==> src/rtl/cam_pkg.sv <==
// ============================================================================
//  Module      : cam_pkg
//  Description : Shared types, default geometry and pixel expansion for the
//                camera capture stage.
//  Revision    : 1.0  initial release
// ============================================================================
`default_nettype none

package cam_pkg;

    localparam int c_DEFAULT_WIDTH  = 320;
    localparam int c_DEFAULT_HEIGHT = 320;
    localparam int c_DEFAULT_ADDR_W = 17;

    typedef enum logic [1:0] {
        IDLE    = 2'd0,
        WAIT_VS = 2'd1,
        ACTIVE  = 2'd2,
        DONE    = 2'd3
    } cam_state_e;

    // Returns {B8, G8, R8}; low bits are refilled from each channel's MSBs.
    function automatic logic [23:0] rgb565_to_888(input logic [7:0] hi, input logic [7:0] lo);
        logic [4:0] r5;
        logic [5:0] g6;
        logic [4:0] b5;
        r5 = hi[7:3];
        g6 = {hi[2:0], lo[7:5]};
        b5 = lo[4:0];
        return {b5, b5[4:2], g6, g6[5:4], r5, r5[4:2]};
    endfunction

endpackage

`default_nettype wire

==> src/rtl/cam_sync.sv <==
// ============================================================================
//  Module      : cam_sync
//  Description : Two-flop synchronizer for the camera bus plus a third stage
//                for pclk-rise, href-fall and vsync rise/fall edge pulses.
//  Revision    : 1.0  initial release
// ============================================================================
`default_nettype none

module cam_sync (
    input  logic       clk,
    input  logic       rst,
    input  logic       cam_pclk,
    input  logic       cam_vsync,
    input  logic       cam_href,
    input  logic [7:0] cam_data,
    output logic       href,
    output logic [7:0] data,
    output logic       pclk_rise,
    output logic       href_fall,
    output logic       vs_rise,
    output logic       vs_fall
);

    // Control bits packed as {vsync, href, pclk}
    logic [2:0] ctl1_q, ctl1_d;
    logic [2:0] ctl2_q, ctl2_d;
    logic [2:0] ctl3_q, ctl3_d;
    logic [7:0] dat1_q, dat1_d;
    logic [7:0] dat2_q, dat2_d;

    always_comb begin
        ctl1_d = {cam_vsync, cam_href, cam_pclk};
        ctl2_d = ctl1_q;
        ctl3_d = ctl2_q;
        dat1_d = cam_data;
        dat2_d = dat1_q;
    end

    always_ff @(posedge clk) begin
        if (rst) begin
            ctl1_q <= 3'd0;
            ctl2_q <= 3'd0;
            ctl3_q <= 3'd0;
            dat1_q <= 8'd0;
            dat2_q <= 8'd0;
        end else begin
            ctl1_q <= ctl1_d;
            ctl2_q <= ctl2_d;
            ctl3_q <= ctl3_d;
            dat1_q <= dat1_d;
            dat2_q <= dat2_d;
        end
    end

    assign href      = ctl2_q[1];
    assign data      = dat2_q;
    assign pclk_rise =  ctl2_q[0] & ~ctl3_q[0];
    assign href_fall = ~ctl2_q[1] &  ctl3_q[1];
    assign vs_rise   =  ctl2_q[2] & ~ctl3_q[2];
    assign vs_fall   = ~ctl2_q[2] &  ctl3_q[2];

endmodule

`default_nettype wire

==> src/rtl/cam_capture.sv <==
// ============================================================================
//  Module      : cam_capture
//  Description : Single-frame RGB565 camera capture into an RGB888 frame
//                buffer. Optional colour-bar source: CAM_CAPTURE_TESTPAT_EN.
//  Revision    : 1.0  initial release
// ============================================================================
`default_nettype none

module cam_capture
    import cam_pkg::*;
#(
    parameter int WIDTH  = c_DEFAULT_WIDTH,
    parameter int HEIGHT = c_DEFAULT_HEIGHT,
    parameter int ADDR_W = c_DEFAULT_ADDR_W
) (
    input  logic              clk,
    input  logic              rst,
    input  logic              arm,
    input  logic              cam_pclk,
    input  logic              cam_vsync,
    input  logic              cam_href,
    input  logic [7:0]        cam_data,
`ifdef CAM_CAPTURE_TESTPAT_EN
    input  logic              testpat,
`endif
    output logic [ADDR_W-1:0] mem_addr,
    output logic [23:0]       mem_data,
    output logic              mem_rw,
    output logic              mem_en,
    output logic              busy,
    output logic              frame_done,
    output logic              line_err
);

    localparam int COL_W = $clog2(WIDTH + 1);
    localparam int ROW_W = $clog2(HEIGHT + 1);

    logic       sync_href;
    logic [7:0] sync_data;
    logic       pclk_rise, href_fall, vs_rise, vs_fall;

    cam_sync u_sync (
        .clk       (clk),
        .rst       (rst),
        .cam_pclk  (cam_pclk),
        .cam_vsync (cam_vsync),
        .cam_href  (cam_href),
        .cam_data  (cam_data),
        .href      (sync_href),
        .data      (sync_data),
        .pclk_rise (pclk_rise),
        .href_fall (href_fall),
        .vs_rise   (vs_rise),
        .vs_fall   (vs_fall)
    );

    cam_state_e        state_q, state_d;
    logic [COL_W-1:0]  col_q, col_d;
    logic [ROW_W-1:0]  row_q, row_d;
    logic [ADDR_W-1:0] line_base_q, line_base_d;
    logic              phase_q, phase_d;
    logic [7:0]        hi_q, hi_d;
    logic [ADDR_W-1:0] mem_addr_q, mem_addr_d;
    logic [23:0]       mem_data_q, mem_data_d;
    logic              mem_en_q, mem_en_d;
    logic              line_err_q, line_err_d;
    logic [23:0]       pixel;

`ifdef CAM_CAPTURE_TESTPAT_EN
    logic [15:0] col_ext;
    logic [2:0]  bar;
    assign col_ext = 16'(col_q);
    assign bar     = 3'(col_ext >> 6);
    assign pixel   = testpat ? {{8{bar[2]}}, {8{bar[1]}}, {8{bar[0]}}}
                             : rgb565_to_888(hi_q, sync_data);
`else
    assign pixel   = rgb565_to_888(hi_q, sync_data);
`endif

    always_comb begin
        state_d     = state_q;
        col_d       = col_q;
        row_d       = row_q;
        line_base_d = line_base_q;
        phase_d     = phase_q;
        hi_d        = hi_q;
        mem_addr_d  = mem_addr_q;
        mem_data_d  = mem_data_q;
        mem_en_d    = 1'b0;
        line_err_d  = 1'b0;

        case (state_q)
            IDLE: begin
                if (arm) state_d = WAIT_VS;
            end
            WAIT_VS: begin
                if (vs_fall) begin
                    state_d     = ACTIVE;
                    col_d       = '0;
                    row_d       = '0;
                    line_base_d = '0;
                    phase_d     = 1'b0;
                end
            end
            ACTIVE: begin
                // A byte coinciding with the end of frame is discarded.
                if (vs_rise) begin
                    state_d = DONE;
                end else begin
                    if (pclk_rise && sync_href) begin
                        if (!phase_q) begin
                            hi_d    = sync_data;
                            phase_d = 1'b1;
                        end else begin
                            phase_d = 1'b0;
                            if (col_q < COL_W'(WIDTH)) begin
                                col_d = col_q + COL_W'(1);
                                if (row_q < ROW_W'(HEIGHT)) begin
                                    mem_en_d   = 1'b1;
                                    mem_addr_d = line_base_q + ADDR_W'(col_q);
                                    mem_data_d = pixel;
                                end
                            end
                        end
                    end
                    if (href_fall) begin
                        if (col_q != '0) begin
                            col_d = '0;
                            if (row_q < ROW_W'(HEIGHT)) begin
                                row_d       = row_q + ROW_W'(1);
                                line_base_d = line_base_q + ADDR_W'(WIDTH);
                            end
                        end
                        if (phase_q) begin
                            line_err_d = 1'b1;
                            phase_d    = 1'b0;
                        end
                    end
                end
            end
            DONE: begin
                state_d = IDLE;
            end
            default: state_d = IDLE;
        endcase
    end

    always_ff @(posedge clk) begin
        if (rst) begin
            state_q     <= IDLE;
            col_q       <= '0;
            row_q       <= '0;
            line_base_q <= '0;
            phase_q     <= 1'b0;
            hi_q        <= 8'd0;
            mem_addr_q  <= '0;
            mem_data_q  <= 24'd0;
            mem_en_q    <= 1'b0;
            line_err_q  <= 1'b0;
        end else begin
            state_q     <= state_d;
            col_q       <= col_d;
            row_q       <= row_d;
            line_base_q <= line_base_d;
            phase_q     <= phase_d;
            hi_q        <= hi_d;
            mem_addr_q  <= mem_addr_d;
            mem_data_q  <= mem_data_d;
            mem_en_q    <= mem_en_d;
            line_err_q  <= line_err_d;
        end
    end

    assign mem_addr   = mem_addr_q;
    assign mem_data   = mem_data_q;
    assign mem_en     = mem_en_q;
    assign mem_rw     = mem_en_q;
    assign line_err   = line_err_q;
    assign busy       = (state_q != IDLE);
    assign frame_done = (state_q == DONE);

endmodule

`default_nettype wire

==> config.mk <==
export PLATFORM = ihp-sg13g2
export DESIGN_NAME = cam_capture
export DESIGN_NICKNAME = d
export VERILOG_FILES = /design/src/rtl/cam_pkg.sv /design/src/rtl/cam_sync.sv /design/src/rtl/cam_capture.sv
export SDC_FILE = /design/constraint.sdc
export NUM_CORES = 1
export LEC_CHECK = 0
export BUFFER_PORTS_ARGS = -buffer_cell sg13g2_buf_2
export CORE_MARGIN = 20
export CORE_UTILIZATION = 45
export DETAILED_ROUTE_END_ITERATION = 6
export GPL_TIMING_DRIVEN = 0
export PLACE_DENSITY = 0.72
export SLEW_MARGIN = 5
export SYNTH_ARGS = -nofsm -noshare
export SYNTH_HDL_FRONTEND = slang
export SYNTH_SLANG_ARGS = --single-unit
==> constraint.sdc <==
create_clock -name clk -period 1 [get_ports clk]
set_input_delay 0.2 -clock clk [delete_from_list [all_inputs] [get_ports clk]]
set_output_delay 0.2 -clock clk [all_outputs]
set_load 0.02 [all_outputs]
==> ihp-sg13g2_excerpts/config.mk <==
# From ihp-sg13g2/config.mk (excerpt)
# A value set with ?= is a default, which the design's own settings replace.
export DONT_USE_CELLS += \
sg13g2_lgcp_1 \
sg13g2_sighold \
sg13g2_slgcp_1 \
sg13g2_dfrbp_2
export IO_PLACER_V ?= Metal2
export IO_PLACER_H ?= Metal3
export CORE_MARGIN ?= 17.5
export PLACE_DENSITY ?= 0.65
export MIN_ROUTING_LAYER    ?= Metal2
export MAX_ROUTING_LAYER    ?= Metal5
==> ihp-sg13g2_excerpts/tech.lef <==
# From ihp-sg13g2/lef/sg13g2_tech.lef (excerpt)
LAYER Metal2
  TYPE ROUTING ;
  DIRECTION VERTICAL ;
  PITCH 0.48 ;
  WIDTH 0.20 ;
END Metal2
LAYER Metal3
  TYPE ROUTING ;
  DIRECTION HORIZONTAL ;
  PITCH 0.42 ;
  WIDTH 0.20 ;
END Metal3
LAYER Metal4
  TYPE ROUTING ;
  DIRECTION VERTICAL ;
  PITCH 0.48 ;
  WIDTH 0.20 ;
END Metal4
LAYER Metal5
  TYPE ROUTING ;
  DIRECTION HORIZONTAL ;
  PITCH 0.42 ;
  WIDTH 0.20 ;
END Metal5
# From ihp-sg13g2/lef/sg13g2_stdcell.lef (excerpt)
SITE CoreSite
  CLASS CORE ;
  SIZE 0.48 BY 3.78 ;
END CoreSite
==> ihp-sg13g2_excerpts/setRC.tcl <==
# From ihp-sg13g2/setRC.tcl (excerpt)
# kohm/um and pF/um, for estimates until the routed wires are extracted.
set_layer_rc -layer Metal2 -resistance 2.53519E-03 -capacitance 1.69121E-04
set_layer_rc -layer Metal3 -resistance 1.54329E-03 -capacitance 1.82832E-04
set_layer_rc -layer Metal4 -resistance 6.31424E-04 -capacitance 1.66454E-04
set_layer_rc -layer Metal5 -resistance 6.84051E-04 -capacitance 8.57431E-05
set_wire_rc -signal -resistance 2.07259E-03 -capacitance 1.73072E-04
set_wire_rc -clock -resistance 2.48603E-03 -capacitance 1.44812E-04
==> ihp-sg13g2_excerpts/cells.lib <==
/* Excerpt of the cell library that the flow read, with its values unchanged. Cells: for some kinds
   of gate, the type with the most total area after synthesis of run 1. Some cells of the worst
   setup path after synthesis of run 1 are included. Delay tables are given for some arcs of that
   path, cut to the rows and columns near its slews and loads. The other tables are samples, cut to
   their first index points. Everything else is left out. */
/* ihp-sg13g2/lib/sg13g2_stdcell_typ_1p20V_25C.lib */
library (sg13g2_stdcell_typ_1p20V_25C) {
  delay_model : table_lookup;
  capacitive_load_unit (1,pf);
  leakage_power_unit : "1pW";
  time_unit : "1ns";
  voltage_unit : "1V";
  nom_temperature : 25;
  nom_voltage : 1.2;
  operating_conditions (sg13g2_stdcell_typ_1p20V_25C) {
    process : 1;
    temperature : 25;
    voltage : 1.2;
  }
  power_lut_template (POWER_7x7ds1) {
    variable_1 : input_transition_time;
    variable_2 : total_output_net_capacitance;
  }
  lu_table_template (TIMING_DELAY_7x7ds1) {
    variable_1 : input_net_transition;
    variable_2 : total_output_net_capacitance;
  }
  power_lut_template (passive_POWER_7x1ds1) {
    variable_1 : input_transition_time;
  }
  cell (sg13g2_a21oi_1) {
    area : 9.072;
    cell_leakage_power : 114.477;
    pin (Y) {
      direction : "output";
      function : "!((A1*A2)+B1)";
      timing () {
        related_pin : "A2";
        timing_sense : negative_unate;
        timing_type : combinational;
        cell_rise (TIMING_DELAY_7x7ds1) {
          index_1 ("0.0186, 0.0966");
          index_2 ("0.001, 0.0234");
          values ( \
            "0.0549455, 0.186451", \
            "0.0831245, 0.219637" \
          );
        }
      }
    }
    pin (A1) {
      direction : "input";
      capacitance : 0.00301392;
    }
    pin (A2) {
      direction : "input";
      capacitance : 0.00304949;
    }
    pin (B1) {
      direction : "input";
      capacitance : 0.00287829;
    }
  }
  cell (sg13g2_and3_2) {
    area : 12.7008;
    pin (X) {
      direction : "output";
      function : "(A*B*C)";
      timing () {
        related_pin : "B";
        timing_sense : positive_unate;
        timing_type : combinational;
        cell_rise (TIMING_DELAY_7x7ds1) {
          index_1 ("0.0186, 0.0966, 0.174");
          index_2 ("0.001, 0.0468, 0.078");
          values ( \
            "0.121094, 0.210044, 0.255274", \
            "0.153584, 0.242931, 0.288392", \
            "0.179479, 0.270298, 0.315952" \
          );
        }
      }
    }
    pin (A) {
      direction : "input";
      capacitance : 0.00255446;
    }
    pin (B) {
      direction : "input";
      capacitance : 0.00252396;
    }
    pin (C) {
      direction : "input";
      capacitance : 0.00252784;
    }
  }
  cell (sg13g2_and4_1) {
    area : 14.5152;
    pin (X) {
      direction : "output";
      function : "(A*B*C*D)";
      timing () {
        related_pin : "A";
        timing_sense : positive_unate;
        timing_type : combinational;
        cell_rise (TIMING_DELAY_7x7ds1) {
          index_1 ("0.0186, 0.0966");
          index_2 ("0.001, 0.0234, 0.039");
          values ( \
            "0.113783, 0.19665, 0.242218", \
            "0.14386, 0.227413, 0.2729" \
          );
        }
      }
    }
    pin (A) {
      direction : "input";
      capacitance : 0.00236977;
    }
    pin (B) {
      direction : "input";
      capacitance : 0.00249579;
    }
    pin (C) {
      direction : "input";
      capacitance : 0.00249119;
    }
    pin (D) {
      direction : "input";
      capacitance : 0.00249915;
    }
  }
  cell (sg13g2_buf_8) {
    area : 23.5872;
    pin (X) {
      direction : "output";
      function : "A";
      timing () {
        related_pin : "A";
        timing_sense : positive_unate;
        timing_type : combinational;
        cell_rise (TIMING_DELAY_7x7ds1) {
          index_1 ("0.0186, 0.0966");
          index_2 ("0.001, 0.1872");
          values ( \
            "0.0558704, 0.128711", \
            "0.0936785, 0.167695" \
          );
        }
      }
    }
    pin (A) {
      direction : "input";
      capacitance : 0.00856578;
    }
  }
  cell (sg13g2_dfrbpq_1) {
    area : 48.9888;
    cell_leakage_power : 510.516;
    pin (Q) {
      direction : "output";
      function : "IQ";
      timing () {
        related_pin : "CLK";
        timing_sense : non_unate;
        timing_type : rising_edge;
        cell_rise (TIMING_DELAY_7x7ds1) {
          index_1 ("0.0186, 0.0966, 0.174");
          index_2 ("0.001, 0.0234");
          values ( \
            "0.156312, 0.221556", \
            "0.193883, 0.259702", \
            "0.219552, 0.28525" \
          );
        }
      }
    }
    pin (CLK) {
      direction : "input";
      capacitance : 0.00276968;
      internal_power () {
        rise_power (passive_POWER_7x1ds1) {
          index_1 ("0.0186, 0.0966, 0.174");
          values ( \
            "0.0110468, 0.0106605, 0.0106869" \
          );
        }
      }
    }
    pin (D) {
      direction : "input";
      capacitance : 0.00141962;
    }
    pin (RESET_B) {
      direction : "input";
      capacitance : 0.00508666;
    }
    ff (IQ,IQN) {
      clear : "RESET_B'";
      clocked_on : "CLK";
      next_state : "D";
    }
  }
  cell (sg13g2_nand2_1) {
    area : 7.2576;
    cell_leakage_power : 81.2456;
    pin (Y) {
      direction : "output";
      function : "!(A*B)";
      internal_power () {
        related_pin : "B";
        rise_power (POWER_7x7ds1) {
          index_1 ("0.0186, 0.0966");
          index_2 ("0.001, 0.0234, 0.039");
          values ( \
            "0.00191815, 0.00206323, 0.00203896", \
            "0.00176814, 0.00192937, 0.00193448" \
          );
        }
      }
    }
    pin (A) {
      direction : "input";
      capacitance : 0.00288593;
    }
    pin (B) {
      direction : "input";
      capacitance : 0.00297812;
    }
  }
  cell (sg13g2_nand4_1) {
    area : 10.8864;
    pin (Y) {
      direction : "output";
      function : "!(A*B*C*D)";
      timing () {
        related_pin : "D";
        timing_sense : negative_unate;
        timing_type : combinational;
        cell_fall (TIMING_DELAY_7x7ds1) {
          index_1 ("0.0186, 0.0966");
          index_2 ("0.001, 0.0234, 0.039");
          values ( \
            "0.0829563, 0.26089, 0.383439", \
            "0.108794, 0.289985, 0.412895" \
          );
        }
      }
    }
    pin (A) {
      direction : "input";
      capacitance : 0.00287103;
    }
    pin (B) {
      direction : "input";
      capacitance : 0.00301034;
    }
    pin (C) {
      direction : "input";
      capacitance : 0.00302907;
    }
    pin (D) {
      direction : "input";
      capacitance : 0.00299934;
    }
  }
  cell (sg13g2_nor2b_1) {
    area : 9.072;
    cell_leakage_power : 130.258;
    pin (Y) {
      direction : "output";
      function : "!(A+!B_N)";
    }
    pin (A) {
      direction : "input";
      capacitance : 0.00292348;
    }
    pin (B_N) {
      direction : "input";
      capacitance : 0.00226593;
    }
  }
  cell (sg13g2_nor2b_2) {
    area : 12.7008;
    pin (Y) {
      direction : "output";
      function : "!(A+!B_N)";
      timing () {
        related_pin : "B_N";
        timing_sense : positive_unate;
        timing_type : combinational;
        cell_rise (TIMING_DELAY_7x7ds1) {
          index_1 ("0.0186, 0.0966");
          index_2 ("0.001, 0.0468");
          values ( \
            "0.0785573, 0.213982", \
            "0.116584, 0.252127" \
          );
        }
      }
    }
    pin (A) {
      direction : "input";
      capacitance : 0.00567165;
    }
    pin (B_N) {
      direction : "input";
      capacitance : 0.00268047;
    }
  }
  cell (sg13g2_xnor2_1) {
    area : 14.5152;
    cell_leakage_power : 194.767;
    pin (Y) {
      direction : "output";
      function : "!(A^B)";
    }
    pin (A) {
      direction : "input";
      capacitance : 0.00562179;
    }
    pin (B) {
      direction : "input";
      capacitance : 0.00508831;
    }
  }
}
[Word level (Yosys, flattened, before mapping)]
Cells that the tools add are included.
Cells by class
  add/sub/neg operators: 4
  $lt $le $gt $ge: 2
  eq/ne operators: 10
  mux-type cells: 32
  bitwise logic cells: 14
  reduce and logical (&&, ||, !) cells: 12
Operators by type and width (count)
  two-way mux 9 bit: 11
  two-way mux 17 bit: 5
  case mux 9 bit (2 select lines): 2
  case mux 17 bit (2 select lines): 1
  adder 9 x 1 -> 9 bit (second input constant): 2
  < comparator 9 bit (second input constant): 2
  adder 17 x 9 -> 17 bit: 1
  adder 17 x 9 -> 17 bit (second input constant): 1
  AND reduction 6 bit: 2
  != test 2 bit (second input constant): 5
  NOT 1 bit: 10
  nonzero test 9 bit: 1
  two-way mux 1 bit: 8
  case mux 2 bit (4 select lines): 1
  two-way mux 2 bit: 3
  AND reduction 3 bit: 2
  OR reduction 6 bit: 1
  bitwise AND 1 bit: 4
  == test 2 bit (second input constant): 2
  != test 2 x 1 -> 1 bit (second input constant): 2
  AND reduction 4 bit: 1
  nonzero test 2 bit: 2
  OR reduction 4 bit: 1
  == test 2 x 1 -> 1 bit (second input constant): 1
  other kinds (3): 3
Storage, ports and cells
  register bits: 114
  input port bits: 14
  output and inout port bits: 46
  word-level logic and storage cells: 89

[Logic depth before layout (Yosys ltp)]
Gate-level depths: netlist of run 1.
  depth after elaboration: 8
  gate-level depth with buffers: 9
  gate-level depth less buffers: 5

[Hierarchy]
Synthesis of run 1 repeated with hierarchy kept, for this count alone.
Unflattened totals
  cell total of the unflattened synthesis: 476
  area, all modules: 8602.0 um2
Modules (own cells, without submodules)
  cam_capture: instances 1, cells each 418, area an instance 6898.3 um2, sequential area each 3674.2 um2
  cam_sync: instances 1, cells each 58, area an instance 1703.7 um2, sequential area each 1224.7 um2

[Worst setup path after synthesis of run 1]
No wires, ideal clock.
  kind: reg2reg
  start point: reg state_q[1]
  end point: reg row_q[8]
  setup time: 0.130 ns
  arrival time: 0.949 ns
  required time: 0.870 ns
  slack: -0.079 ns
  cell stages (with the launch flop): 7
  path buffers: 1
  clock period less this slack: 1.079 ns
  path through: dfrbpq_1 nor2b_2 and3_2 and4_1 buf_8 nand4_1 a21oi_1
On the way
  word-level cells in the longest chain between the ends: 3
  elaborated cells between the ends (all ways): 10
  those cells by class: 7 x eq/ne; 1 x mux; 2 x reduce/logical
RTL lines
  start: declaration: line cam_capture.sv:57  | cam_state_e state_q, state_d;
  start signal: assignment: line cam_capture.sv:161  | state_q <= state_d;
  == test 2 bit or == test 2 x 1 -> 1 bit (tied branches): line cam_capture.sv:92  | case (state_q)
  != test 2 bit (no line) (tied with other cells)
  AND reduction 6 bit (no line)
  end signal: assignment: line cam_capture.sv:163  | row_q <= row_d;
  end: declaration: line cam_capture.sv:59  | logic [ROW_W-1:0] row_q, row_d;
Several ways; a longest one is shown, not always the timed one.
A chain may end at the register's enable or synchronous reset.

[Worst setup path in the final report of run 1]
  start point: reg col_q[7]
  end point: reg col_q[1]
On the way
  word-level cells in the longest chain between the ends: 8
  elaborated cells between the ends (all ways): 9
  those cells by class: 1 x order compare; 7 x mux; 1 x reduce/logical
RTL lines
  start: declaration: line cam_capture.sv:58  | logic [COL_W-1:0] col_q, col_d;
  start signal: assignment: line cam_capture.sv:162  | col_q <= col_d;
  < comparator 9 bit: line cam_capture.sv:116  | if (col_q < COL_W'(WIDTH)) begin
  two-way mux 9 bit: line cam_capture.sv:116
  two-way mux 9 bit: line cam_capture.sv:111  | if (!phase_q) begin
  two-way mux 9 bit: line cam_capture.sv:110  | if (pclk_rise && sync_href) begin
  two-way mux 9 bit: line cam_capture.sv:127  | if (col_q != '0) begin
  two-way mux 9 bit *: line cam_capture.sv:126  | if (href_fall) begin
  two-way mux 9 bit *: line cam_capture.sv:107  | if (vs_rise) begin
  case mux 9 bit (2 select lines) *: line cam_capture.sv:92
Mark *: on every way between the ends. The rest lies on a longest branch, timed or not. The select of a mux whose other input is x is not followed.

[Use of the excerpt's cells after synthesis of run 1]
Instances and area
  dfrbpq_1: count 100, area of all instances 4898.9 um2
  nand2_1: count 79, area of all instances 573.4 um2
  a21oi_1: count 49, area of all instances 444.5 um2
  xnor2_1: count 28, area of all instances 406.4 um2
  nor2b_1: count 30, area of all instances 272.2 um2
  buf_8: count 8, area of all instances 188.7 um2
  nand4_1: count 5, area of all instances 54.4 um2
  and4_1: count 2, area of all instances 29.0 um2
  nor2b_2: count 2, area of all instances 25.4 um2
  and3_2: count 1, area of all instances 12.7 um2
  other types (25): count 169, area of all instances 1745.4 um2
  total: count 473, area of all instances 8651.0 um2

[Worst setup path after synthesis of run 1, arc by arc]
No wires, ideal clock.
Launch
  kind: reg2reg
  clock arrival at the launching flip-flop: 0.0000 ns
Arcs
  dfrbpq_1: arc CLK->Q, edge in and out rise->rise, slew at the input 0.0000 ns, fanout 5, load capacitance 0.0130 pF, arc delay 0.1822 ns
  nor2b_2: arc B_N->Y, edge in and out rise->rise, slew at the input 0.0632 ns, fanout 8, load capacitance 0.0235 pF, arc delay 0.1667 ns
  and3_2: arc B->X, edge in and out rise->rise, slew at the input 0.1183 ns, fanout 4, load capacitance 0.0113 pF, arc delay 0.1811 ns
  and4_1: arc A->X, edge in and out rise->rise, slew at the input 0.0509 ns, fanout 1, load capacitance 0.0087 pF, arc delay 0.1548 ns
  buf_8: arc A->X, edge in and out rise->rise, slew at the input 0.0608 ns, fanout 6, load capacitance 0.0200 pF, arc delay 0.0838 ns
  nand4_1: arc D->Y, edge in and out rise->fall, slew at the input 0.0255 ns, fanout 1, load capacitance 0.0030 pF, arc delay 0.1012 ns
  a21oi_1: arc A2->Y, edge in and out fall->rise, slew at the input 0.0799 ns, fanout 1, load capacitance 0.0014 pF, arc delay 0.0796 ns
End of the path
  arrival time: 0.9494 ns
  required time: 0.8701 ns
  slack: -0.0793 ns

==> impl_metrics.env, run 1 <==
export IMPL_status="finished with violations"
export IMPL_violations="max-fanout violations, negative setup slack"
export IMPL_nWellTaps=0
export IMPL_nNetsFinal=749
export IMPL_fin_util_pct=67.6
export IMPL_final_area_mm2=0.0124
export IMPL_ys_warnings_count=1
export IMPL_fin_worst_skew_ps=9.39
export IMPL_avgSynthCellArea_um2=18.3
export IMPL_cts_sinks=100
export IMPL_clockRootBuffer="buf_4"
export IMPL_setup_violations=74
export IMPL_core_area_mm2=0.0183
export IMPL_placed_area_mm2=0.0101
export IMPL_grt_overflow_total=0
export IMPL_worstPathRequired_ps=1210
export IMPL_finalCritPeriodShare_pct=127
export IMPL_grt_pass1_wl_mm=26.9
export IMPL_die_height_um=179
export IMPL_hp_class="input pin to flip-flop"
export IMPL_area_growth_synth_to_final_pct=43.0
export IMPL_drv_fanout=1
export IMPL_r2r_start="col_q[7]$_SDFFE_PP0P_"
export IMPL_antenna_found_initial=0
export IMPL_power_density_mw_per_mm2=645
export IMPL_ir_drop_mv=6.86
export IMPL_rsz0062_at_grt="true"
export IMPL_final_cell_mix="tiehi (100), dfrbpq_1 (82), buf_2 (78)"
export IMPL_synth_seq_cells=100
export IMPL_cap_violations=0
export IMPL_cts_buffers=17
export IMPL_postRouteAntennaNets=0
export IMPL_clk_latency_ps=340
export IMPL_place_hpwl_mm=12.2
export IMPL_worstMarginPinSlew_ps=323
export IMPL_portBuffers=58
export IMPL_fillers=830
export IMPL_final_common_cell="tiehi"
export IMPL_setup_tns_final_ps=-12690
export IMPL_worstHoldStart="cam_data[3]"
export IMPL_final_cells=745
export IMPL_numPlacedInstances=651
export IMPL_fp_dieW_um=179
export IMPL_clk_pin_slew_ps=40
export IMPL_yosys_most_used_dff="dfrbpq_1"
export IMPL_post_route_min_period_ps=1270
export IMPL_die_area_mm2=0.0319
export IMPL_end_kind="flip-flop"
export IMPL_max_slew_margin_rel_pct=87.1
export IMPL_row_count=35
export IMPL_leakage_nw=467
export IMPL_drive_gt1_share_pct=37.2
export IMPL_path_max_fanout=5
export IMPL_finalMaxSlewViolations=0
export IMPL_setup_slack_ps=-269
export IMPL_drc=0
export IMPL_initial_utilization_pct=47.3
export IMPL_post_place_ws_ps=-562
export IMPL_p_total_mw=7.97
export IMPL_grt_use_total_pct=7.48
export IMPL_wl_per_cell_um=24.3
export IMPL_cts_buffer_depth=2
export IMPL_netlist_instances=473
export IMPL_diodes=0
export IMPL_ios=60
export IMPL_drtIter0Drc=155
export IMPL_synth_area_mm2=0.00865
export IMPL_first_pass_iters=4
export IMPL_place_congestion=0.461
export IMPL_startpoint_type="flip-flop"
export IMPL_grt_max_degree=17
export IMPL_whs_ps=25.8
export IMPL_criticalPathCategory="flip-flop to flip-flop"
export IMPL_crit_arrival_ps=1470
export IMPL_via_per_inst=5.30
export IMPL_num_vias=3947
export IMPL_yosysSeqAreaShare_pct=56.6
export IMPL_fmax_mhz=788
export IMPL_cts_tree="done"
export IMPL_grt_pass1_vias=3929
export IMPL_hold_viol=0
export IMPL_ys_types=35
export IMPL_wirelength_mm=18.1
export IMPL_cp_startpoint="col_q[7]$_SDFFE_PP0P_"
export IMPL_h_tree_depth=4
## routing by layer
metal	up-vias	wire (um)	global-route usage, %
Metal3	103	6680	10.1
Metal2	1764	10900	21.0
Metal4	2	500	0.129
Metal5	-	43	0
Metal1	2078	-	-
## critical path, cell delays in order, from the launching register on
cell and delay, ps:
dfrbpq_2 200, o21ai_1 120, nand4_1 140, buf_4 120
buf_16 80, buf_8 70, buf_8 70, buf_8 70
nor3_2 100, xnor2_1 100, nor2_1 80
## where the power goes
group	internal [mW]	total, mW	switching [mW]
clock	1.24	2.26	1.02
sequential	5.45	5.47	0.0154
combinational	0.101	0.242	0.140
## flip-flops by register name, indices dropped and copies added (netlist names), 2 cells and up
| register | count |
|---|---|
| u_sync.dat1_q | 8 |
| row_q | 9 |
| col_q | 9 |
| u_sync.ctl3_q | 3 |
| hi_q | 8 |
| u_sync.data | 8 |
| u_sync.ctl2_q | 3 |
| state_q | 2 |
| mem_addr | 17 |
| line_base_q | 11 |
| mem_data | 16 |
| u_sync.ctl1_q | 3 |
## Yosys cell counts, drive strengths merged (2+ instances only)
library cell | instances | area share [%]
xor2 | 4 | 0.67
inv | 13 | 0.82
and3 | 5 | 0.73
a21o | 4 | 0.59
xnor2 | 28 | 4.7
nand4 | 5 | 0.63
dfrbpq | 100 | 57
mux2 | 3 | 0.63
nor4 | 13 | 2.8
buf | 38 | 5.9
nor2b | 32 | 3.4
nand3 | 8 | 0.84
nor2 | 34 | 2.9
nand2 | 79 | 6.6
nor3 | 22 | 2.8
and4 | 2 | 0.34
a21oi | 50 | 5.3
nand2b | 7 | 0.73
o21ai | 14 | 1.5
and2 | 5 | 0.52
or3 | 3 | 0.44
## cells by family (layout without fill, tap and decap cells)
family	after synthesis	count (layout)	share of synthesized area, %
muxes	3	3	0.629
xor gates and xnor gates	32	32	5.37
and+or+nand+nor	216	216	22.9
DFF	100	100	56.6
AOI/OAI and AO/OA	70	70	7.65
other	1	100	0.0839
buffers and inverters	51	224	6.73
## repair_timing
action                                  in CTS  in global routing
hold endpoints to repair                     8                  1
hold buffers                                 8                  1
setup buffers                               47                 15
endpoints found under the setup margin      73                 75
resized for setup                          154                 51
pin swaps                                   76                 47
## worst paths after layout
path	endpoint	slack, ps	cells past startpoint
max	col_q[1]$_SDFFE_PP0P_	-270	10
min reg2reg	u_sync.data[3]$_SDFF_PP0_	260	1
min	u_sync.dat1_q[3]$_SDFF_PP0_	30	2
max reg2reg	col_q[1]$_SDFFE_PP0P_	-270	10
## layout make-up
| cell class | instances | area [um^2] | share of cell area, % |
|---|---|---|---|
| sequential | 100 | 4930 | 39.9 |
| timing repair buffer | 147 | 1920 | 15.5 |
| buffer | 35 | 657 | 5.31 |
| clock buffer | 17 | 392 | 3.17 |
| inverter | 13 | 70.8 | 0.572 |
| clock inverter | 12 | 65.3 | 0.528 |
| tie | 100 | 726 | 5.87 |
| multi-input combinational | 321 | 3610 | 29.2 |
No activity file was read; power rests on OpenSTA's default activity.
==> run 2, diff against run 1 <==
Settings changed: CTS_BUF_LIST from default to sg13g2_buf_16, PLACE_DENSITY 0.72 to 0.7.
Clock period 1 ns to 1.62 ns, I/O delays scaled along.
==> run 2 against run 1 <==
Net effect:
- the run ends with max-fanout violations unresolved
- via count decreased by 10%
- clock power about the same
- first-iteration DRC count increased by 9.7%
- fmax shrank 13%
- clock skew fell by 1.5 ps
- global-route usage is 0.88 points lower
- sequential power shrank 38%
- clock-buffer cell count unchanged
- power fell by 28%
- non-clock buffer count shrank 65
- design area decreased by 12%
- critical endpoint is now mem_data[6]$_SDFFE_PP0P_
==> impl_metrics.env, run 2 (synthesized netlist as in run 1, its figures left out) <==
export IMPL_setup_slack_ps=157
export IMPL_drc=0
export IMPL_holdPathStages=1
export IMPL_portBuffers=58
export IMPL_initial_utilization_pct=47.3
export IMPL_postRouteAntennaNets=0
export IMPL_finalMaxSlewViolations=0
export IMPL_reg2reg_to="mem_data[6]$_SDFFE_PP0P_"
export IMPL_nNetsFinal=684
export IMPL_hp_class="flip-flop to flip-flop"
export IMPL_status="finished with violations"
export IMPL_clk_latency_ps=220
export IMPL_grt_use_total_pct=6.60
export IMPL_place_congestion=0.488
export IMPL_wl_metal2_mm=8.17
export IMPL_fmax_mhz=684
export IMPL_slowest_delay_ps=170
export IMPL_final_cell_mix="dfrbpq_1 (100), tiehi (100), nand2_1 (79)"
export IMPL_fin_worst_skew_ps=7.86
export IMPL_power_density_mw_per_mm2=529
export IMPL_leakage_nw=522
export IMPL_nWellTaps=0
export IMPL_num_vias=3536
export IMPL_setup_violations=0
export IMPL_cap_violations=0
export IMPL_cts_hold_buf=0
export IMPL_diodes=0
export IMPL_max_slew_margin_rel_pct=87.8
export IMPL_crit_chain="buf_4 -> o21ai_1 -> nand4_1 -> buf_4 -> buf_2 -> nand2b_1 -> buf_4 -> buf_8 -> buf_1 -> nand2_1 -> a21oi_1"
export IMPL_wirelength_mm=14.9
export IMPL_cts_buffer_depth=2
export IMPL_fp_dieW_um=179
export IMPL_drtIter0Drc=170
export IMPL_setup_tns_final_ps=0
export IMPL_worstPathRequired_ps=1710
export IMPL_r2r_start="col_q[6]$_SDFFE_PP0P_"
export IMPL_drv_fanout=1
export IMPL_clockRootBuffer="buf_16"
export IMPL_wl_per_cell_um=21.9
export IMPL_post_place_ws_ps=42.8
export IMPL_worstHoldStart="u_sync.dat1_q[4]$_SDFF_PP0_"
export IMPL_first_pass_iters=4
export IMPL_post_route_min_period_ps=1460
export IMPL_ir_drop_mv=14.4
export IMPL_ios=60
export IMPL_place_hpwl_mm=11.6
export IMPL_wl_metal3_mm=6.32
export IMPL_row_count=35
export IMPL_h_tree_depth=4
export IMPL_worstMarginPinSlew_ps=307
export IMPL_reg2reg_slack_ps=160
export IMPL_finalCritPeriodShare_pct=90.3
export IMPL_cts_sinks=100
export IMPL_cts_buffers=17
export IMPL_clk_pin_slew_ps=30
export IMPL_grt_overflow_total=0
export IMPL_core_area_mm2=0.0183
export IMPL_grt_pass1_wl_mm=23.7
export IMPL_fillers=970
export IMPL_startpoint_type="flip-flop"
export IMPL_grt_pass1_vias=3650
export IMPL_path_max_fanout=8
export IMPL_rsz0062_at_grt="false"
export IMPL_end_kind="flip-flop"
export IMPL_wl_metal4_um=412
export IMPL_slowest_stage="dfrbpq_1"
export IMPL_min_to="u_sync.data[4]$_SDFF_PP0_"
export IMPL_cts_tree="done"
export IMPL_r2r_cells=11
export IMPL_violations="max-fanout violations"
export IMPL_hold_viol=0
export IMPL_die_area_mm2=0.0319
export IMPL_crit_top_cell="buf_4"
export IMPL_criticalPathCategory="flip-flop to flip-flop"
export IMPL_via_per_inst=5.20
export IMPL_die_height_um=179
export IMPL_drive_gt1_share_pct=17.8
export IMPL_grt_max_degree=17
export IMPL_area_growth_synth_to_final_pct=25.9
export IMPL_crit_arrival_ps=1550
export IMPL_largest_reg_flops=17
export IMPL_antenna_found_initial=0
## run 2: changes by cell type in the layout (fill, tap and decap cells not counted), moves of 26 or more
cell     delta
a21oi_1    +26
nand2_1    +49
a21oi_2    -26
nand2_2    -49
buf_8      -26
## run 2: worst max-delay path by stage
stage | startpoint | end | slack [ps] | cells after the start
floorplan | state_q[1]$_SDFFE_PP0P_ | row_q[8]$_SDFFE_PP0P_ | 540 | 6
global placement | rst | line_base_q[15]$_SDFFE_PP0P_ | 310 | 5
detailed placement | col_q[6]$_SDFFE_PP0P_ | mem_data[22]$_SDFFE_PP0P_ | 40 | 11
CTS | col_q[6]$_SDFFE_PP0P_ | mem_data[22]$_SDFFE_PP0P_ | 30 | 11
global route | col_q[6]$_SDFFE_PP0P_ | mem_data[6]$_SDFFE_PP0P_ | 20 | 11
finish | col_q[6]$_SDFFE_PP0P_ | mem_data[6]$_SDFFE_PP0P_ | 160 | 11
## run 2: layer usage
layer   vias to the layer above  share of wire [%]  track usage, %
Metal3                       61                 42            10.0
Metal4                        0                2.8               0
Metal2                     1532                 55            17.2
Metal5                        -                  0               0
Metal1                     1943                  -               -
## run 2: area by class of cell
class / count / area, um^2 / share of cell area, %
tie cells: 100 / 726 / 6.66
inverters: 13 / 70.8 / 0.649
plain buffers: 38 / 512 / 4.70
clock buffers: 17 / 771 / 7.08
flip-flops and latches: 100 / 4900 / 45.0
multi-input cells: 321 / 3160 / 29.0
clock inverters: 12 / 65.3 / 0.599
repair buffers: 79 / 689 / 6.33
## run 2: worst max-delay path: cells and delay by family (launching register included)
kind / cells / cell delay, ps
DFF: 1 / 170
AOI/OAI and AO/OA: 2 / 180
buffers and inverters: 6 / 670
and+or+nand+nor: 3 / 310
## run 2: where the power goes
group          switching, mW  internal (mW)
combinational         0.0691         0.0354
clock                  0.742           1.54
sequential           0.00820           3.37
## run 2: metrics by stage
step / instances / util (%) / power, mW / hold WS, ps / cell area, um^2
6_report: 680 / 59.6 / 5.77 / 256 / 10900
5_1_grt: 680 / 59.6 / 5.91 / 229 / 10900
4_1_cts: 680 / 59.5 / 5.79 / 243 / 10900
3_5_place_dp: 651 / 54.9 / 3.51 / 250 / 10000
3_3_place_gp: 630 / 54.1 / 3.50 / 248 / 9900
2_1_floorplan: 572 / - / 3.47 / 246 / 9370
## run 2: repair_timing
action | 4_1_cts | 5_1_grt
setup buffers | 0 | 0
endpoints found under the hold margin | 0 | 0
resized for setup | 0 | 6
endpoints found under the setup margin | 0 | 28
==> run 3, diff against run 2 <==
Settings changed: PLACE_DENSITY 0.7 to 0.72.
Clock period 1.62 ns to 1.3 ns, I/O delays scaled along.
==> run 3 against run 2 <==
Net effect:
- the run still ends with max-fanout violations unresolved
- first-iteration DRC count is 14% lower
- clock skew shrank 1.6 ps
- register-to-register slack worse by 120 ps
- worst hold slack got worse by 56 ps
- fmax up 16%
- non-clock buffer count increased by 19
- via count up 3.2%
- sequential power increased by 25%
- flip-flop and latch count unchanged
- setup slack worse by 120 ps
- utilization up 3.6 points
- largest cell class unchanged
==> impl_metrics.env, run 3 (synthesized netlist as in run 1, its figures left out) <==
export IMPL_fmax_mhz=795
export IMPL_numPlacedInstances=651
export IMPL_rsz0062_at_grt="true"
export IMPL_sw_frac_of_total_pct=14.3
export IMPL_end_kind="flip-flop"
export IMPL_grtUsagemetal2_pct=18.2
export IMPL_fin_worst_skew_ps=6.31
export IMPL_reg2reg_to="mem_data[6]$_SDFFE_PP0P_"
export IMPL_fin_util_pct=63.2
export IMPL_grt_pass1_vias=3827
export IMPL_use_metal3_pct=9.90
export IMPL_wl_per_cell_um=22.6
export IMPL_combPwrFrac_pct=1.9
export IMPL_row_count=35
export IMPL_postRouteAntennaNets=0
export IMPL_num_vias=3650
export IMPL_first_pass_iters=4
export IMPL_fp_dieW_um=179
export IMPL_final_cells=699
export IMPL_p_total_mw=7.20
export IMPL_status="finished with violations"
export IMPL_grt_busiest_layer="Metal2"
export IMPL_initial_utilization_pct=47.3
export IMPL_reg2reg_slack_ps=40
export IMPL_worstMarginPinSlew_ps=292
export IMPL_setup_violations=0
export IMPL_clk_pin_slew_ps=30
export IMPL_die_area_mm2=0.0319
export IMPL_power_density_mw_per_mm2=623
export IMPL_violations="max-fanout violations"
export IMPL_startpoint_type="flip-flop"
export IMPL_drv_fanout=1
export IMPL_place_congestion=0.483
export IMPL_worstPathRequired_ps=1380
export IMPL_hold_viol=0
export IMPL_cap_violations=0
export IMPL_max_slew_margin_rel_pct=88.3
export IMPL_post_route_min_period_ps=1260
export IMPL_final_area_mm2=0.0116
export IMPL_drive_gt1_share_pct=25.6
export IMPL_criticalPathCategory="flip-flop to flip-flop"
export IMPL_setup_slack_ps=41.7
export IMPL_h_tree_depth=4
export IMPL_path_max_fanout=8
export IMPL_clockRootBuffer="buf_16"
export IMPL_gr_usage_metal4_pct=0
export IMPL_final_common_cell="tiehi"
export IMPL_drc=0
export IMPL_leakage_nw=499
export IMPL_cp_startpoint="u_sync.ctl2_q[1]$_SDFF_PP0_"
export IMPL_cts_sinks=100
export IMPL_antenna_found_initial=0
export IMPL_r2r_start="u_sync.ctl2_q[1]$_SDFF_PP0_"
export IMPL_p_int_mw=6.17
export IMPL_via_per_inst=5.22
export IMPL_place_hpwl_mm=11.7
export IMPL_diodes=0
export IMPL_core_area_mm2=0.0183
export IMPL_ios=60
export IMPL_ir_drop_mv=10.9
export IMPL_area_growth_synth_to_final_pct=33.5
export IMPL_hp_class="input pin to flip-flop"
export IMPL_cts_buffer_depth=2
export IMPL_cts_buffers=17
export IMPL_finalMaxSlewViolations=0
export IMPL_r2r_cells=10
export IMPL_drtIter0Drc=147
export IMPL_grt_overflow_total=0
export IMPL_finalCritPeriodShare_pct=96.8
export IMPL_grt_pass1_wl_mm=24.6
export IMPL_final_cell_mix="tiehi (100), dfrbpq_1 (92), buf_2 (63)"
export IMPL_wirelength_mm=15.8
export IMPL_die_height_um=179
export IMPL_nNetsFinal=703
export IMPL_crit_path_end="mem_data[6]$_SDFFE_PP0P_"
export IMPL_post_place_ws_ps=-279
export IMPL_largest_reg_flops=17
export IMPL_cts_tree="done"
export IMPL_crit_arrival_ps=1340
export IMPL_clk_latency_ps=210
export IMPL_portBuffers=58
export IMPL_p_seq_share_pct=58.6
export IMPL_placed_area_mm2=0.0100
export IMPL_clkPwrFrac_pct=39.5
export IMPL_p_switching_mw=1.03
export IMPL_grt_max_degree=17
export IMPL_nWellTaps=0
export IMPL_grt_use_total_pct=6.77
-- run 3: cell count changes in the layout (fill, tap and decap cells not counted), sizes merged --
cell / change
buf: +19
-- run 3: power groups by stage --
stage                     Sequential [mW]  Clock, mW  Combinational (mW)
after global routing                 4.22       2.99               0.156
after CTS                            4.21       2.88               0.128
after global placement               4.25          0               0.116
after detailed placement             4.25          0               0.127
after floorplan                      4.24          0              0.0855
final                                4.22       2.84               0.138
-- run 3: layout make-up --
class	count	area, um^2
fillers	910	6740
clock inverters	12	65.3
repair buffers	98	1100
plain buffers	38	573
tie cells	100	726
multi-input cells	321	3340
clock buffers	17	771
flip-flops and latches	100	4910
inverters	13	70.8
-- run 3: critical path, stage by stage (launching register included) --
cell and delay (ps):
dfrbpq_1 210, nor2b_2 140, nand4_1 130, buf_4 120, buf_16 80, nand2b_1 100
buf_8 100, buf_8 80, buf_16 70, nand2_1 40, a21oi_1 60
-- run 3: per-stage QoR --
| stage | hold slack, ps | setup TNS (ps) |
|---|---|---|
| 2_1_floorplan | 246 | 0 |
| 3_3_place_gp | 248 | 0 |
| 3_5_place_dp | 250 | -8740 |
| 4_1_cts | 190 | 0 |
| 5_1_grt | 184 | -227 |
| 6_report | 200 | 0 |
-- run 3: worst min path at each step --
| stage | from | to | slack, ps | cells past startpoint |
|---|---|---|---|---|
| after floorplan | u_sync.ctl1_q[0]$_SDFF_PP0_ | u_sync.ctl2_q[0]$_SDFF_PP0_ | 250 | 1 |
| after global placement | u_sync.ctl1_q[2]$_SDFF_PP0_ | u_sync.ctl2_q[2]$_SDFF_PP0_ | 250 | 1 |
| after detailed placement | u_sync.ctl1_q[2]$_SDFF_PP0_ | u_sync.ctl2_q[2]$_SDFF_PP0_ | 250 | 1 |
| after CTS | cam_data[2] | u_sync.dat1_q[2]$_SDFF_PP0_ | 190 | 2 |
| after global routing | cam_data[6] | u_sync.dat1_q[6]$_SDFF_PP0_ | 180 | 2 |
| final | cam_data[2] | u_sync.dat1_q[2]$_SDFF_PP0_ | 200 | 2 |
-- run 3: timing repair --
action | CTS | global route
resized for setup | 25 | 64
setup endpoints to repair | 46 | 62
setup buffers | 6 | 13
pin swaps | 2 | 30
hold buffers | 0 | 0
-- run 3: routing by layer --
layer / up-vias / wire (um) / share of wire (%)
Metal5: - / 19 / 0.12
Metal1: 1976 / - / -
Metal2: 1594 / 9000 / 57
Metal3: 78 / 6360 / 40
Metal4: 2 / 431 / 2.7
